<file path="src/rtl/i2s_pkg.sv">
// Shared I2S definitions for the transmit and receive sides.
// Holds the frame geometry, the WS polarity and the parameter legality checks.
package i2s_pkg;

  typedef enum logic {
    WS_LEFT  = 1'b0,
    WS_RIGHT = 1'b1
  } ws_e;

  function automatic int frame_len(input int slot_bits);
    return 2 * slot_bits;
  endfunction

  function automatic bit div_legal(input int div);
    return (div >= 2) && ((div & (div - 1)) == 0);
  endfunction

  function automatic bit slot_legal(input int slot_bits, input int data_bits);
    return slot_bits >= data_bits;
  endfunction

endpackage

</file>
<file path="src/rtl/i2s_tx_if.sv">
// Parallel sample bus between the audio path and the I2S transmitter.
interface i2s_tx_if #(
  parameter int I2S_DATA_BITS = 16
);
  logic signed [I2S_DATA_BITS-1:0] apdata_left;
  logic signed [I2S_DATA_BITS-1:0] apdata_right;
  logic                            apdata_valid;
  logic                            sample_req;
  logic                            underrun;
  logic                            overrun;

  modport master (
    output apdata_left, apdata_right, apdata_valid,
    input  sample_req, underrun, overrun
  );

  modport slave (
    input  apdata_left, apdata_right, apdata_valid,
    output sample_req, underrun, overrun
  );
endinterface

</file>
<file path="src/rtl/i2s_tx_clkgen.sv">
// Bit clock and frame timing for the I2S transmitter.
// fall/load flag the AMCLK cycle whose edge drops BCK / loads a new frame.
module i2s_tx_clkgen
  import i2s_pkg::*;
#(
  parameter int MCLK_DIVIDER = 4,
  parameter int SLOT_BITS    = 32
) (
  input  logic AMCLK_i,
  input  logic reset_n,
  output logic bck,
  output logic fall,
  output logic load,
  output logic ws_next
);

  localparam int FRAME_BITS = frame_len(SLOT_BITS);
  localparam int CW         = $clog2(MCLK_DIVIDER);
  localparam int BW         = $clog2(FRAME_BITS);

  logic [CW-1:0] bck_ctr;
  logic [BW-1:0] bit_ctr;
  logic [BW-1:0] bit_next;

  // WS is derived from the value bit_ctr takes on this fall
  always_comb begin
    fall     = (bck_ctr == CW'(MCLK_DIVIDER - 1));
    bit_next = (bit_ctr == BW'(FRAME_BITS - 1)) ? '0 : bit_ctr + BW'(1);
    load     = fall && (bit_ctr == '0);
    ws_next  = (bit_next >= BW'(SLOT_BITS)) ? WS_RIGHT : WS_LEFT;
  end

  always_ff @(posedge AMCLK_i or negedge reset_n) begin
    if (!reset_n) begin
      bck_ctr <= '0;
      bit_ctr <= '0;
      bck     <= 1'b0;
    end else begin
      bck_ctr <= fall ? '0 : bck_ctr + CW'(1);
      if (fall) begin
        bit_ctr <= bit_next;
      end
      if (fall) begin
        bck <= 1'b0;
      end else if (bck_ctr == CW'(MCLK_DIVIDER / 2 - 1)) begin
        bck <= 1'b1;
      end
    end
  end

endmodule

</file>
<file path="src/rtl/i2s_tx.sv">
// Philips I2S transmitter: one-deep pending buffer, frame shifter and status pulses.
// BCK and WS are generated locally from AMCLK_i.
module i2s_tx
  import i2s_pkg::*;
#(
  parameter int I2S_DATA_BITS = 16,
  parameter int MCLK_DIVIDER  = 4,
  parameter int SLOT_BITS     = 32
) (
  input  logic     AMCLK_i,
  input  logic     reset_n,
  i2s_tx_if.slave  ap,
  output logic     I2S_BCK_o,
  output logic     I2S_WS_o,
  output logic     I2S_DATA_o
);

  localparam int FRAME_BITS = frame_len(SLOT_BITS);

  if (!div_legal(MCLK_DIVIDER)) begin : g_bad_divider
    $error("i2s_tx: MCLK_DIVIDER must be a power of 2 and at least 2");
  end
  if (!slot_legal(SLOT_BITS, I2S_DATA_BITS)) begin : g_bad_slot
    $error("i2s_tx: SLOT_BITS must be at least I2S_DATA_BITS");
  end

  logic                            fall;
  logic                            load;
  logic                            ws_next;
  logic                            pend_full;
  logic signed [I2S_DATA_BITS-1:0] pend_l, pend_r;
  logic signed [I2S_DATA_BITS-1:0] last_l, last_r;
  logic signed [I2S_DATA_BITS-1:0] src_l, src_r;
  logic [FRAME_BITS-1:0]           frame;
  logic [FRAME_BITS-1:0]           frame_next;

  i2s_tx_clkgen #(
    .MCLK_DIVIDER(MCLK_DIVIDER),
    .SLOT_BITS   (SLOT_BITS)
  ) u_clkgen (
    .AMCLK_i(AMCLK_i),
    .reset_n(reset_n),
    .bck    (I2S_BCK_o),
    .fall   (fall),
    .load   (load),
    .ws_next(ws_next)
  );

  // Pending entry wins; otherwise a same-cycle strobe bypasses; otherwise hold
  always_comb begin
    src_l = last_l;
    src_r = last_r;
    if (pend_full) begin
      src_l = pend_l;
      src_r = pend_r;
    end else if (ap.apdata_valid) begin
      src_l = ap.apdata_left;
      src_r = ap.apdata_right;
    end
    frame_next = '0;
    frame_next[FRAME_BITS-1 -: I2S_DATA_BITS] = src_l;
    frame_next[SLOT_BITS-1  -: I2S_DATA_BITS] = src_r;
  end

  always_ff @(posedge AMCLK_i or negedge reset_n) begin
    if (!reset_n) begin
      pend_full     <= 1'b0;
      pend_l        <= '0;
      pend_r        <= '0;
      last_l        <= '0;
      last_r        <= '0;
      frame         <= '0;
      I2S_WS_o      <= WS_LEFT;
      I2S_DATA_o    <= 1'b0;
      ap.sample_req <= 1'b0;
      ap.underrun   <= 1'b0;
      ap.overrun    <= 1'b0;
    end else begin
      ap.sample_req <= load;
      ap.underrun   <= load && !pend_full && !ap.apdata_valid;
      ap.overrun    <= ap.apdata_valid && pend_full && !load;

      if (ap.apdata_valid && !(load && !pend_full)) begin
        pend_l    <= ap.apdata_left;
        pend_r    <= ap.apdata_right;
        pend_full <= 1'b1;
      end else if (load) begin
        pend_full <= 1'b0;
      end

      if (load) begin
        last_l <= src_l;
        last_r <= src_r;
      end

      // The load fall already presents the new left MSB
      if (fall) begin
        I2S_WS_o <= ws_next;
        if (load) begin
          frame      <= frame_next;
          I2S_DATA_o <= frame_next[FRAME_BITS-1];
        end else begin
          frame      <= frame << 1;
          I2S_DATA_o <= frame[FRAME_BITS-2];
        end
      end
    end
  end

endmodule

</file>
<file path="src/flat_wrapper.sv">
// flat-port wrapper written by rule: the top's interface ports become plain ports
module i2s_tx_flat import i2s_pkg::*;
#(
  parameter int I2S_DATA_BITS = 16,
  parameter int MCLK_DIVIDER  = 4,
  parameter int SLOT_BITS     = 32
)
  (AMCLK_i, reset_n, I2S_BCK_o, I2S_WS_o, I2S_DATA_o, ap_apdata_left, ap_apdata_right, ap_apdata_valid, ap_sample_req, ap_underrun, ap_overrun);
  i2s_tx_if #(.I2S_DATA_BITS(I2S_DATA_BITS)) ap_i ();
  input  logic AMCLK_i;
  input  logic reset_n;
  output logic I2S_BCK_o;
  output logic I2S_WS_o;
  output logic I2S_DATA_o;
  input wire logic [$bits(ap_i.apdata_left)-1:0] ap_apdata_left;
  input wire logic [$bits(ap_i.apdata_right)-1:0] ap_apdata_right;
  input wire logic [$bits(ap_i.apdata_valid)-1:0] ap_apdata_valid;
  output wire logic [$bits(ap_i.sample_req)-1:0] ap_sample_req;
  output wire logic [$bits(ap_i.underrun)-1:0] ap_underrun;
  output wire logic [$bits(ap_i.overrun)-1:0] ap_overrun;
  assign ap_i.apdata_left = ap_apdata_left;
  assign ap_i.apdata_right = ap_apdata_right;
  assign ap_i.apdata_valid = ap_apdata_valid;
  assign ap_sample_req = ap_i.sample_req;
  assign ap_underrun = ap_i.underrun;
  assign ap_overrun = ap_i.overrun;
  i2s_tx #(.I2S_DATA_BITS(I2S_DATA_BITS), .MCLK_DIVIDER(MCLK_DIVIDER), .SLOT_BITS(SLOT_BITS)) u_core (.AMCLK_i(AMCLK_i), .reset_n(reset_n), .ap(ap_i), .I2S_BCK_o(I2S_BCK_o), .I2S_WS_o(I2S_WS_o), .I2S_DATA_o(I2S_DATA_o));
endmodule
</file>
<file path="config.mk">
export PLATFORM = ihp-sg13g2
export DESIGN_NAME = i2s_tx_flat
export DESIGN_NICKNAME = d
export VERILOG_FILES = /design/src/rtl/i2s_pkg.sv /design/src/rtl/i2s_tx_if.sv /design/src/rtl/i2s_tx_clkgen.sv /design/src/rtl/i2s_tx.sv /design/src/flat_wrapper.sv
export SDC_FILE = /design/constraint.sdc
export NUM_CORES = 1
export LEC_CHECK = 0
export BUFFER_PORTS_ARGS = -buffer_cell sg13g2_buf_2
export CAP_MARGIN = 20
export CELL_PAD_IN_SITES_DETAIL_PLACEMENT = 0
export CELL_PAD_IN_SITES_GLOBAL_PLACEMENT = 2
export CORE_MARGIN = 25
export CORE_UTILIZATION = 39
export CTS_CLUSTER_DIAMETER = 100
export DETAILED_ROUTE_END_ITERATION = 12
export PLACE_DENSITY_LB_ADDON = 0.1
export SETUP_SLACK_MARGIN = 0.15
export SLEW_MARGIN = 5
export SYNTH_ARGS = -nofsm -noshare
export SYNTH_HDL_FRONTEND = slang
export SYNTH_HIERARCHICAL = 1
export SYNTH_SLANG_ARGS = --single-unit
</file>
<file path="constraint.sdc">
create_clock -name AMCLK_i -period 1.3 [get_ports AMCLK_i]
set_clock_uncertainty 0.05 [all_clocks]
set_input_delay 0.13 -clock AMCLK_i [delete_from_list [all_inputs] [get_ports AMCLK_i]]
set_output_delay 0.13 -clock AMCLK_i [all_outputs]
set_load 0.05 [all_outputs]
</file>
; ---- Word level (Yosys, flattened, before mapping)
; Index checks and enable logic that the tools add are counted.
[classes]
add_sub_neg = 2
magnitude_cmp = 1
eq_ne = 3
muxes = 13
reduce_logical = 13
[op_table]
columns = cell, n
row1 = 2-to-1 mux 16 bit, 4
row2 = 2-to-1 mux 63 bit, 1
row3 = "adder 6 x 1 -> 6 bit, second input constant", 1
row4 = "== test 6 bit, second input constant", 1
row5 = "greater-or-equal comparator 6 bit, second input constant", 1
row6 = logical AND 1 bit, 6
row7 = zero test 6 bit, 1
row8 = 2-to-1 mux 1 bit, 6
row9 = 2-to-1 mux 6 bit, 1
row10 = zero test 1 bit, 4
row11 = nonzero test 2 bit, 2
row12 = "adder 2 x 1 -> 2 bit, second input constant", 1
row13 = "== test 2 x 1 -> 1 bit, second input constant", 1
row14 = "== test 2 bit, second input constant", 1
row15 = 2-to-1 mux 2 bit, 1
[word_totals]
ff_bits = 142
inputBits = 35
output_inout_bits = 6
wordCells = 46

; ---- Longest topological paths before layout
; Gate-level depths: netlist of the first run.
[depth]
ltp_word = 6
mapped_depth = 8
depth_no_buf = 5

; ---- Cells and area by module
; The synthesis of the first run kept the hierarchy.
[by_module_without_submodules]
columns = module, instances, cells_each, area_each_um2, seq_area_each_um2
row1 = i2s_tx, 1, 561, 10809.0, 5731.7
row2 = i2s_tx_clkgen, 1, 33, 700.4, 440.9

; ---- Worst setup path after synthesis of the first run
; Ideal clock, no wire load.
[synth_timing]
path_kind = reg2reg
start = register u_core.u_clkgen.bit_ctr[0]
end = register u_core.pend_l[10]
setup_time_ns = 0.122
arrival_ns = 1.156
required_time_ns = 1.128
path_slack_ns = -0.027
path_stages_with_launch = 9
path_buffers = 3
synth_period_minus_slack_ns = 1.327
cell_sequence = dfrbpq_1 or4_1 nor4_1 buf_8 nand2b_2 nand2_2 buf_8 buf_16 mux2_1
[synth_between]
elab_chain_cells = 5
[synth_lines]
columns = item, line_no
row1 = start: declaration, i2s_tx_clkgen.sv:22  ; logic [BW-1:0] bit_ctr;
row2 = start signal: assignment, i2s_tx_clkgen.sv:41  ; bit_ctr <= bit_next;
row3 = zero test 6 bit, i2s_tx_clkgen.sv:29  ; load = fall && (bit_ctr == '0);
row4 = logical AND 1 bit, i2s_tx_clkgen.sv:29
row5 = via u_core.load, i2s_tx.sv:28  ; logic load;
row6 = logical AND 1 bit, i2s_tx.sv:83  ; if (ap.apdata_valid && !(load && !pend_full)) begin
row7 = zero test 1 bit, i2s_tx.sv:83
row8 = logical AND 1 bit, i2s_tx.sv:83
row9 = end signal: assignment, i2s_tx.sv:84  ; pend_l <= ap.apdata_left;
row10 = end: declaration, i2s_tx.sv:31  ; logic signed [I2S_DATA_BITS-1:0] pend_l, pend_r;
; The timed path passes the listed nets, and every way through them passes these cells.
; A chain may end at the register's enable or synchronous reset.

; ---- Worst setup path in the final report of the first run
[layout_timing]
start = register u_core.u_clkgen.bit_ctr[0]
end = register u_core.frame[29]
[layout_between]
elab_chain_cells = 3
[layout_lines]
columns = item, line_no
row1 = zero test 6 bit, i2s_tx_clkgen.sv:29
row2 = logical AND 1 bit, i2s_tx_clkgen.sv:29
row3 = via u_core.load, i2s_tx.sv:28
row4 = 2-to-1 mux 63 bit, i2s_tx.sv:99  ; if (load) begin
row5 = end signal: assignment, i2s_tx.sv:100  ; frame <= frame_next;
row6 = end signal: assignment, i2s_tx.sv:103  ; frame <= frame << 1;
row7 = end: declaration, i2s_tx.sv:34  ; logic [FRAME_BITS-1:0] frame;
; The timed path passes the listed nets, and every way through them passes these cells.

==> results of run 1 <==
==> per-layer routing <==
metal   track usage [%]  vias to the layer above  part of all wire [%]
Metal5                0                        -                     0
Metal4                0                        0                  0.80
Metal3            10.56                       41                    46
Metal2            15.37                     2286                    53
Metal1                -                     2596                     -
==> registers in the layout, summed over array words and instances (netlist names), 2 cells and up <==
signal and cells:
u_core/frame 47, u_core/last_l 16, u_core/last_r 16, u_core/pend_l 16
u_core/pend_r 16, u_core/u_clkgen/bck_ctr 2, u_core/u_clkgen/bit_ctr 6
==> cell families (layout without fill, tap and decap cells) <==
| logic type | after synthesis | count (layout) | share of synthesized area, % |
|---|---|---|---|
| compound gates | 159 | 159 | 14.48 |
| xor+xnor | 8 | 8 | 1.009 |
| buf+inv | 83 | 295 | 10.03 |
| flops | 126 | 126 | 53.63 |
| mux | 50 | 50 | 7.882 |
| simple gates | 168 | 168 | 12.97 |
==> cells in the mapped netlist <==
master | n | share of area [%]
sg13g2_or2_1 | 30 | 2.4
sg13g2_nand2_2 | 2 | 0.19
sg13g2_buf_2 | 11 | 0.87
sg13g2_buf_8 | 22 | 4.5
sg13g2_nand3b_1 | 1 | 0.11
sg13g2_nand2b_1 | 65 | 5.1
sg13g2_nand4_1 | 1 | 0.095
sg13g2_inv_1 | 34 | 1.6
sg13g2_a221oi_1 | 31 | 3.9
sg13g2_and4_1 | 1 | 0.13
sg13g2_xnor2_1 | 5 | 0.63
sg13g2_xor2_1 | 3 | 0.38
sg13g2_nor2_2 | 3 | 0.28
sg13g2_or4_1 | 1 | 0.13
sg13g2_nor2b_2 | 1 | 0.11
sg13g2_buf_16 | 5 | 2.0
sg13g2_mux2_1 | 50 | 7.9
sg13g2_nor2_1 | 33 | 2.1
sg13g2_nor2b_1 | 16 | 1.3
sg13g2_nand2_1 | 7 | 0.44
sg13g2_nand3_1 | 3 | 0.24
sg13g2_buf_4 | 6 | 0.76
sg13g2_and2_1 | 1 | 0.079
sg13g2_dfrbpq_1 | 126 | 54
sg13g2_o21ai_1 | 97 | 7.6
sg13g2_nand2b_2 | 2 | 0.25
sg13g2_nor4_1 | 1 | 0.095
sg13g2_buf_1 | 5 | 0.32
sg13g2_a22oi_1 | 31 | 2.9
==> layout by cell type (no fill, tap or decap), drive strengths merged, types with 17 or more instances in the layout <==
cell         Yosys  layout
nand2b          67      67
o21ai           97      97
inv             34      36
a221oi          31      31
nor2            36      36
nor2b           17      17
or2             30      30
dlygate4sd3      0      32
buf             49     227
mux2            50      50
a22oi           31      31
dfrbpq         126     126
==> through the flow <==
stage          power (mW)  hold slack [ps]  instances  TNS (ps)
2_1_floorplan       5.954            177.0        594         0
3_3_place_gp        6.149            229.7        699    -4.717
3_5_place_dp        6.160            231.8        699    -37.57
4_1_cts             11.40            71.17        799    -38.07
5_1_grt             11.68            84.23        806     -3855
6_report            11.33            78.76        806    -43.32
==> area by class of cell <==
cell class | instances | area (µm²)
sequential | 126 | 6176
inverter | 34 | 186.9
multi-input combinational | 385 | 4199
timing repair buffer | 209 | 2899
fill | 1622 | 14080
clock inverter | 2 | 10.89
clock buffer | 50 | 1511
==> worst max-delay path by stage <==
stage | cells after the start | end | from
2_1_floorplan | 8 | u_core/pend_l[10]$_DFFE_PN0P_ | u_core/u_clkgen/bit_ctr[0]$_DFFE_PN0P_
3_3_place_gp | 8 | u_core/pend_r[8]$_DFFE_PN0P_ | u_core/u_clkgen/bit_ctr[0]$_DFFE_PN0P_
3_5_place_dp | 8 | u_core/pend_r[8]$_DFFE_PN0P_ | u_core/u_clkgen/bit_ctr[0]$_DFFE_PN0P_
4_1_cts | 9 | u_core/frame[29]$_DFFE_PN0P_ | u_core/u_clkgen/bit_ctr[0]$_DFFE_PN0P_
5_1_grt | 9 | u_core/frame[29]$_DFFE_PN0P_ | u_core/u_clkgen/bit_ctr[0]$_DFFE_PN0P_
6_report | 9 | u_core/frame[29]$_DFFE_PN0P_ | u_core/u_clkgen/bit_ctr[0]$_DFFE_PN0P_
==> worst min-delay path: stages <==
cell and delay [ps]:
sg13g2_buf_2 130, sg13g2_o21ai_1 120, sg13g2_a221oi_1 70
==> timing repair <==
action                     4_1_cts  5_1_grt
setup endpoints to repair      109      115
pin swaps                       35        7
setup buffers                   16        7
hold endpoints to repair        72        0
hold buffers                    32        0
resized for setup               46       15
==> report_power, final <==
part           switching, mW  internal (mW)  total (mW)
Clock                   1.47           3.65        5.13
Sequential             0.105           5.48        5.58
Combinational          0.267          0.352       0.619
==> summary by stage, run 1 <==
STA
The actual slew at the worst max-slew pin is ~250 ps. Setup repair after global routing could not meet its margin everywhere. The count of endpoints failing hold in the final timing report is 0. The final cycle utilization of the critical path is 101.6%. The post-route minimum period is ~1300 ps. The achievable clock frequency is approximately 760 MHz. The max-fanout violation count is 1. The number of pins exceeding their max-slew limit in the final report is 0.

Setup violations remaining at the end of the flow were counted as 7. The worst slew margin relative to its limit is between 90% and 100%. Once routing completed, OpenROAD measured the worst setup slack at -20.28 ps.

Setup path
The maximum fanout along the worst path is 8. Counting cells, the worst reg-to-reg path comes to 9. Grouping stages by cell kind, the critical path spends the most delay in simple AND/OR/NAND/NOR gates. The startpoint of the lowest-slack register-to-register path is u_core/u_clkgen/bit_ctr[0]$_DFFE_PN0P_. The sum of buffers and inverters on the critical path is 4.

STA puts the critical path data arrival time at ~1500 ps. The slowest stage of the critical path belongs to the cell sg13g2_or4_1. The worst setup path is launched from a flip-flop. The largest incremental delay on the critical path is between 200 and 250 ps. STA puts the critical path data required time at about 1500 ps. In this design, the critical path's most frequently occurring cell is sg13g2_buf_8.

The endpoint of the lowest-slack register-to-register path is u_core/frame[29]$_DFFE_PN0P_. The capturing element type of the critical path is a flip-flop. The reg2reg setup slack is -20 ps. Walking the worst path, the cells encountered are or4_1 > nor4_2 > buf_8 > nand2b_2 > nor2_2 > buf_2 > buf_8 > buf_16 > a221oi_1. By startpoint and endpoint, the worst setup path is classified as flip-flop to flip-flop.

Finish
Cells with a size suffix above 1 make up about 22% of the layout. From synthesis to final layout, the design area changed by 30.17%. The number of antenna repair diodes is 0. The share of the core filled with cells in the final layout is between 50% and 60%.

The net count of the finished layout is 840. The summed area of non-filler cells in the final layout is about 15,000 µm².

Floorplanning
Pin placement for this block handled between 40 and 50 I/O pins. The die footprint is 49,190 µm². In this run the core area contains between 40 and 50 standard-cell rows. Once the floorplan was initialized, standard cells occupied roughly two fifths of the core. The area inside the core boundary is ~29,000 µm².

The number of tap cells added at floorplan is 0. The width of the die is approximately 220 µm. The die is between 200 and 250 µm tall.

Hold path
The worst hold path was traced through 3 stages. The worst hold path begins at ap_apdata_valid. The path with the worst hold slack has its endpoint at u_core/frame[61]$_DFFE_PN0P_. The tightest min-delay check is of the primary input to flip-flop type.

Global route
The first global-routing pass estimated about 36,000 µm of wire. The number of global-route vias before repair came to roughly 5,400. The total overflow left after global routing is 0. Global routing used under 10% of the available tracks across all layers. Entering global routing, the biggest net connects 17 pins. The initial antenna violation count is 0.

Detailed routing
Dividing the detail-routed via count by the number of cells gives slightly above 6. The post-detailed-route wirelength per cell is between 20 and 30 µm. The routed design uses about 180 µm of Metal4 wire.

Once detail routing completed, the nets flagged for antenna violations numbered 0. The Metal3 wire length is 10,420 µm. The violation count after the first detailed-routing iteration is 271.

The number of detailed-routing iterations run before antenna repair is 4. For this block, the via count after detailed routing is ~4,900. In the routed design, unresolved DRC markers number 0.

The total wire length is about 23,000 µm. In the final routing, the length of wire on Metal2 measures 12,150 µm.

Clock tree
The number of clock buffers added by TritonCTS is 49. The tree built by TritonCTS fans out to about 130 sinks. Clock-pin slew was measured on the worst setup and hold paths at around 20 ps. The clock tree from TritonCTS is built. The root buffer cell chosen for the clock tree is sg13g2_buf_8. The H-tree was split into 5 levels. The clock insertion delay at the later pin of the skew report is 370 ps. The clock passes through at most 3 buffers.

Logic synthesis
The total of warnings raised by yosys is 5. The mean post-synth cell area is ~19 µm². The post-synth net total is approximately 630. Counting distinct cell types in the post-synthesis netlist gives 29.

The share of the yosys chip area belonging to registers is a little over half. In this run the cell area of the synthesized design comes to approximately 12,000 µm². In this run, synthesis produced a sequential element count of ~130. Synthesis produced 594 cells.

Power
IR analysis of the VDD net gives a maximum drop of 7.013 mV. The power per unit of standard cell area is about 760 nW/µm². Summed over all cells, the static leakage comes to just over 1000 nW.

Placement
Timing analysis after detailed placement gives a worst setup slack of -11.25 ps. The routability congestion estimate from global placement is about 0.48. The number of buffers inserted by port buffering is 40. The wire-length estimate of the detail-placed layout is around 16,000 µm. The instance area after placement is between 10,000 and 15,000 µm².

Job
Across the run, the number of max-cap violations was 0.

Outcome
The run finished, with violations left. The final reports fail on fanout limit, setup timing.
No activity file was read; power rests on OpenSTA's default activity.
==> inputs of run 2 (changes only) <==
--- a/config.mk
+++ b/config.mk
@@ -14,7 +14,7 @@
 export CTS_CLUSTER_DIAMETER = 100
 export DETAILED_ROUTE_END_ITERATION = 12
 export PLACE_DENSITY_LB_ADDON = 0.1
-export SETUP_SLACK_MARGIN = 0.15
+export SETUP_SLACK_MARGIN = 0.4
 export SLEW_MARGIN = 5
 export SYNTH_ARGS = -nofsm -noshare
 export SYNTH_HDL_FRONTEND = slang
==> run 2 against run 1 <==
The flow still finishes with violations (fanout limit, setup timing). Design area is 0.75% higher. Critical path depth is the same. Sequential power hardly changed. Cell count up 0.62%. Non-clock buffer count up 4. Wire length fell by 2.6%. Sequential share of layout area fell by 0.28 points. Largest cell class unchanged. Largest power group unchanged.
==> summary by stage, run 2 (synthesis gave the netlist of run 1 again) <==
Power
The internal power is 9.520 mW. The maximum VDD drop is around 9.5 mV. The switching component of the power is about 1.8 mW. For this design the static power due to leakage is about 1000 nW. The fraction of power consumed by sequential logic is 49.1%. In this run, the clock network consumes around 45% of the power. Per report_power, the combinational group accounts for roughly 5.7% of the total. The power per unit of standard cell area is 752.5 nW/µm². The switching share of power is between 10% and 20%.

Placement
The instance area after placement is around 12,000 µm². Buffers placed on the I/O ports in this run total 40. The routability congestion estimate from global placement is around 0.48. Summed over all nets, the half-perimeter wirelength after detailed placement is between 15,000 and 20,000 µm.

Setup path
The signal arrival time at the worst endpoint is 1490 ps. In this run the critical register-to-register path is launched from u_core/u_clkgen/bit_ctr[0]$_DFFE_PN0P_. The data required time at the worst endpoint is approximately 1500 ps. The maximum fanout along the worst path is 8. The launching element type of the critical path is a flip-flop. Tracing the worst setup path back leads to its startpoint at u_core/u_clkgen/bit_ctr[0]$_DFFE_PN0P_. The worst register-to-register path ends at u_core/frame[27]$_DFFE_PN0P_. The worst setup path is captured at a flip-flop. The reg2reg setup slack is -20 ps. The number of cells on the worst reg-to-reg path is 9.

The critical path class is flip-flop to flip-flop.

Detailed routing
The Metal3 wire length is 10,410 µm. The number of detailed-routing iterations run before antenna repair is 4. The post-route DRC violation count is 0. The post-detailed-route wirelength per cell is between 20 and 30 µm. The number of vias per cell after detailed routing is around 6.0. The count of antenna-violating nets left after detailed routing is 0. The violation count after the first detailed-routing iteration is 172. Summed over all layers, the routed wires come to 22,160 µm. The via count is 4,872. Wire segments on Metal4 add up to 185 µm in the final route. After detailed routing, the wire length on Metal2 is about 12,000 µm.

Floorplanning
The total area inside the core boundary comes to approximately 29,000 µm². The die is approximately 220 µm tall. The number of tap cells added at floorplan is 0. The initial utilization of the core area, before any placement, comes to 39.60%. Pin placement for this block handled ~40 I/O pins. The number of placement rows is 45.

The floorplan step defined a die boundary enclosing about 49,000 µm². The width of the die is 221.8 µm.

Finish
The flip-flop count of the largest register, all copies and words added is 47. The top cell types in the final layout, fill and taps aside, are sg13g2_dfrbpq_1 (122), sg13g2_o21ai_1 (97), sg13g2_buf_8 (70), sg13g2_buf_1 (69), sg13g2_nand2b_1 (65). The most common library cell in the layout ignoring fill and taps is sg13g2_dfrbpq_1. More flip-flops sit in one register than any other, and that register is u_core/frame. The repair_antennas step left the layout with diodes totalling 0. In the final layout, the share of cells above drive strength 1 is 22.07%.

The count of filler cells inserted in the layout is 1,601. The final layout contains between 800 and 900 nets. After routing the design area is between 15,000 and 20,000 µm². The relative area change from synthesis to final layout is 31.15%.

Outcome
The final reports fail on fanout limit, setup timing. The flow ran to the end, but the final reports show violations.

Global route
The number of global-route vias before repair is roughly 5,400. The initial antenna violation count is 0. Global routing finished with a remaining overflow of 0. The maximum number of pins on one net before global-route repair is 17. The all-layer global routing usage is under 10%. The first global-routing pass estimated roughly 35,000 µm of wire.

STA
Setup repair after global routing could not meet its margin everywhere. The post-route minimum period is 1318 ps. The actual slew at the worst max-slew pin is 248.9 ps. The post-route worst hold slack is 70.33 ps.

After layout, the worst path uses 101.4% of the clock period. Once routing completed, OpenROAD measured the worst setup slack at -17.56 ps. The worst slew margin relative to its limit is 90.07%.

The number of pins exceeding their max-slew limit in the final report is 0. The count of endpoints failing hold in the final timing report came to 0. The max-fanout violation count is 1. The achievable clock frequency is approximately 760 MHz. The final-report setup violation count is 3.

Clock tree
Clock tree synthesis selected as its root buffer the cell sg13g2_buf_8. The clock passes through at most 3 buffers. The number of levels in the clock H-tree is 5. The clock insertion delay at the later pin of the skew report is 370 ps. The clock-pin transition on the worst setup and hold timing paths is around 20 ps. Clock tree synthesis inserted a total of between 40 and 50 buffers. The clock tree from TritonCTS is built.

The number of sinks handled by clock tree synthesis is between 100 and 150.

Job
The number of max-capacitance violations reported is 0.

Hold path
The class of the tightest hold or removal check is primary input to async pin.
## run 2: what timing repair did
action	in CTS	in global routing
hold buffers	33	0
pin swaps	35	10
setup buffers	10	9
hold endpoints to repair	77	0
setup endpoints to repair	120	124
gates resized for setup	32	27
## run 2: per-layer routing
layer / vias to the layer above / part of all wire, % / global-route usage, %
Metal5: - / 0 / 0
Metal3: 44 / 47 / 10.92
Metal2: 2236 / 52 / 14.49
Metal4: 0 / 0.83 / 0
Metal1: 2592 / - / -
## run 2: area by class of cell
class / count / area, µm² / area share, %
clock buffers: 51 / 1519 / 10.06
repair buffers: 213 / 2994 / 19.83
inverters: 34 / 186.9 / 1.238
multi-input cells: 385 / 4206 / 27.86
clock inverters: 2 / 10.89 / 0.07212
flip-flops and latches: 126 / 6180 / 40.94
## run 2: power by group through the flow
stage | clock (mW) | combinational, mW | sequential, mW
after CTS | 5.19 | 0.641 | 5.58
after detailed placement | 0 | 0.552 | 5.62
final | 5.13 | 0.647 | 5.58
after global placement | 0 | 0.541 | 5.62
after floorplan | 0 | 0.364 | 5.59
after global routing | 5.41 | 0.715 | 5.61
## run 2: how the worst max path moves through the flow
stage,endpoint,cells after the start
after floorplan,u_core/pend_l[10]$_DFFE_PN0P_,8
after global placement,u_core/frame[29]$_DFFE_PN0P_,8
after detailed placement,u_core/frame[29]$_DFFE_PN0P_,8
after CTS,u_core/frame[27]$_DFFE_PN0P_,8
after global routing,u_core/frame[27]$_DFFE_PN0P_,9
final,u_core/frame[27]$_DFFE_PN0P_,9
## run 2: stage by stage
| stage | utilization, % | cells | power [mW] | setup TNS [ps] | setup WS (ps) |
|---|---|---|---|---|---|
| CTS | 50.86 | 802 | 11.41 | -1523 | -47.40 |
| global route | 51.94 | 811 | 11.73 | -2842 | -79.73 |
| global placement | 42.48 | 703 | 6.159 | -181.0 | -31.15 |
| floorplan | - | 594 | 5.954 | 0 | 61.13 |
| finish | 51.94 | 811 | 11.36 | -33.08 | -17.56 |
| detailed placement | 42.55 | 706 | 6.169 | -279.9 | -37.28 |
## run 2: worst max-delay path, stage by stage (launching register included)
cell	delay, ps
sg13g2_dfrbpq_2	180
sg13g2_or4_1	210
sg13g2_nor4_2	110
sg13g2_buf_2	120
sg13g2_buf_8	80
sg13g2_buf_2	90
sg13g2_buf_8	80
sg13g2_or2_1	80
sg13g2_o21ai_1	60
sg13g2_a221oi_1	130
==> inputs of run 3 (changes only) <==
--- a/config.mk
+++ b/config.mk
@@ -9,6 +9,7 @@
 export CAP_MARGIN = 20
 export CELL_PAD_IN_SITES_DETAIL_PLACEMENT = 0
 export CELL_PAD_IN_SITES_GLOBAL_PLACEMENT = 2
+export CORE_ASPECT_RATIO = 0.6
 export CORE_MARGIN = 25
 export CORE_UTILIZATION = 39
 export CTS_CLUSTER_DIAMETER = 100
==> run 3 against run 2 <==
The run still ends with fanout limit, setup timing unresolved. Clock-buffer cell count stayed put. Via count grew 1.9%. Sequential cell count stayed put. First-iteration DRC count grew 38%. Hold slack gained 39 ps. Die area increased by 1.1%. Critical path type unchanged. Critical endpoint is now u_core/frame[61]$_DFFE_PN0P_. Largest power group unchanged.
==> summary by stage, run 3 (synthesis gave the netlist of run 1 again) <==
Floorplanning
Row generation in the floorplan step produced 34 rows. The chip height is roughly 180 µm. The total area inside the core boundary comes to 28,440 µm².

In this run the horizontal extent of the chip is around 270 µm. The die covers between 40,000 and 50,000 µm². The number of placed I/O pins is 41. The initial core utilization is 40.47%.

The flow inserted 0 tap cells.

Detailed routing
The Metal4 wire length is about 230 µm. After detailed routing, the number of vias per cell comes to just over 6. In the routed design, unresolved DRC markers number 0.

After detailed routing, the Metal3 layer carries about 11,000 µm of wire. The topmost layer with routed signal wires is Metal5. The count of antenna-violating nets left after detailed routing is 0.

The via count is 4,963. The sum of routed wire segments on Metal2 is 11,390 µm. After detailed routing, the total wire length is ~23,000 µm. The post-detailed-route wirelength per cell is 28.47 µm. The detailed router finished its first iteration with 237 violations.

Before antenna repair, the detailed router went through 4 iterations.

Clock tree
Clock latency on the worst-skew pair, taken at its later pin, is approximately 360 ps. The clock passes through at most 3 buffers. After clock tree synthesis, the clock-pin slew on the worst setup and hold paths is 20 ps. The root buffer cell chosen for the clock tree is sg13g2_buf_8. The number of levels in the clock H-tree is 5. The clock tree from TritonCTS is built.

The tree built by TritonCTS fans out to 126 sinks. The total clock buffers created by CTS is 49.

Setup path
The signal arrival time at the worst endpoint is between 1500 and 2000 ps. STA classifies the critical path startpoint as a flip-flop. STA classifies the critical path endpoint as a flip-flop. The setup check on the worst reg-to-reg path leaves a slack of -30 ps. The endpoint identified for the worst register-to-register timing path is u_core/frame[61]$_DFFE_PN0P_. By startpoint and endpoint, the worst setup path is classified as flip-flop to flip-flop.

The start point of the critical path is u_core/u_clkgen/bit_ctr[0]$_DFFE_PN0P_. The maximum fanout along the worst path is 8. Following the worst setup path forward leads to its endpoint at u_core/frame[61]$_DFFE_PN0P_. The startpoint of the lowest-slack register-to-register path is u_core/u_clkgen/bit_ctr[0]$_DFFE_PN0P_.

STA puts the critical path data required time at between 1000 and 1500 ps. The number of cells on the worst reg-to-reg path is 8.

Finish
After the flow finishes, the layout carries non-filler instances totaling around 810. The top cell types in the final layout, fill and taps aside, are sg13g2_dfrbpq_1 (121), sg13g2_o21ai_1 (97), sg13g2_buf_1 (70), sg13g2_buf_8 (68), sg13g2_nand2b_1 (65). The number of antenna diodes in the final layout is 0.

Leaving out fill and tap cells, the most frequent cell in the layout is sg13g2_dfrbpq_1. The footprint of the multi-input gates is 4202 µm². The flip-flop count of the largest register, all copies and words added is 47. The proportion of layout cells with a drive suffix above 1 is ~22%. From synthesis to final layout, the design area changed by 29.95%. The net count of the finished layout is approximately 840. The share of the core filled with cells in the final layout is ~53%.

The register name with the most flops is u_core/frame. The count of filler cells inserted in the layout is about 1,500. The summed area of non-filler cells in the final layout is about 15,000 µm². The register area is slightly above 6000 µm².

Outcome
The flow ran to the end, but the final reports show violations. The final reports fail on fanout limit, setup timing.

Global route
Summed over all layers, the global routing overflow is 0. The maximum number of pins on one net before global-route repair is 17. The all-layer global routing usage is under 10%. The initial antenna violation count is 0.

The wire length of the first global-routing pass is about 36,000 µm. The number of global-route vias before repair was between 5,000 and 6,000.

STA
Setup violations remaining at the end of the flow were counted as between 40 and 50. The achievable clock frequency is about 750 MHz. Hold is met by 108.8 ps.

The max-fanout violation count is 1. The worst pin sits at a relative slew slack of roughly nine tenths. The count of endpoints failing hold in the final timing report is 0. The number of pins exceeding their max-slew limit in the final report came to 0. At the pin with the least slew margin, the transition time is around 250 ps.

After layout, the minimum clock period comes to approximately 1300 ps. After routing, the total negative slack on setup checks comes to -525.6 ps. Setup repair after global routing could not meet its margin everywhere. Of the available clock period, the critical path in the final layout requires 102.2%. The setup slack of the critical path after layout is -28.95 ps.

Power
The maximum VDD drop is between 10 and 15 mV. The power per unit of standard cell area is around 760 nW/µm². The cell leakage power is a little under 1000 nW.

Placement
The instance area after placement is between 10,000 and 15,000 µm². Once placement completed, the tool counted placed cells totaling between 700 and 800. The wire-length estimate of the detail-placed layout is 16,640 µm. During placement, the flow inserted port buffers numbering 40. The routability congestion estimate from global placement is 0.4671.

Job
The number of max-capacitance violations reported is 0.

Hold path
In this run the worst hold path is classified as primary input to flip-flop.
==> run 3: worst min path at each step <==
stage	start	slack [ps]	cells after the start	end
2_1_floorplan	reset_n	180	0	u_core/I2S_DATA_o$_DFFE_PN0P_
3_3_place_gp	u_core/frame[16]$_DFFE_PN0P_	230	2	u_core/frame[16]$_DFFE_PN0P_
3_5_place_dp	u_core/frame[16]$_DFFE_PN0P_	230	2	u_core/frame[16]$_DFFE_PN0P_
4_1_cts	ap_apdata_valid	100	3	u_core/ap.underrun$_DFF_PN0_
5_1_grt	reset_n	110	2	u_core/last_r[0]$_DFFE_PN0P_
6_report	ap_apdata_valid	110	3	u_core/ap.underrun$_DFF_PN0_
==> run 3: stage by stage <==
stage | power (mW) | worst slack (ps)
after floorplan | 5.954 | 61.13
after global placement | 6.163 | -29.73
after detailed placement | 6.174 | -44.20
after CTS | 11.39 | -16.71
after global routing | 11.69 | -122.8
final | 11.34 | -28.95
==> run 3: layout make-up <==
| class | instances | share of cell area (%) |
|---|---|---|
| Clock buffer | 51 | 10.15 |
| Inverter | 34 | 1.237 |
| Clock inverter | 2 | 0.07278 |
| Timing Repair Buffer | 211 | 19.12 |
| Sequential cell | 126 | 41.33 |
| Multi-Input combinational cell | 385 | 28.09 |
==> run 3: repair_timing <==
item	CTS	global route
setup buffers	13	5
hold buffers	32	0
hold endpoints to repair	66	0
gates resized for setup	49	13
pin swaps	36	6
endpoints found under the setup margin	122	124
==> run 3: critical path, cell delays in order (launching register included) <==
cell,delay (ps)
sg13g2_dfrbpq_2,180
sg13g2_or4_1,210
sg13g2_nor4_2,140
sg13g2_buf_8,130
sg13g2_nand2b_2,70
sg13g2_nor2_2,80
sg13g2_buf_4,130
sg13g2_buf_1,100
sg13g2_a221oi_1,90
==> run 3: power by group <==
group	switching (mW)	internal (mW)
Combinational	0.270	0.359
Clock	1.46	3.66
Sequential	0.110	5.48
==> run 3: per-layer routing <==
| layer | GRT usage [%] | vias up |
|---|---|---|
| Metal5 | 0 | - |
| Metal2 | 13.61 | 2320 |
| Metal4 | 0.06947 | 2 |
| Metal3 | 11.42 | 41 |
| Metal1 | - | 2600 |
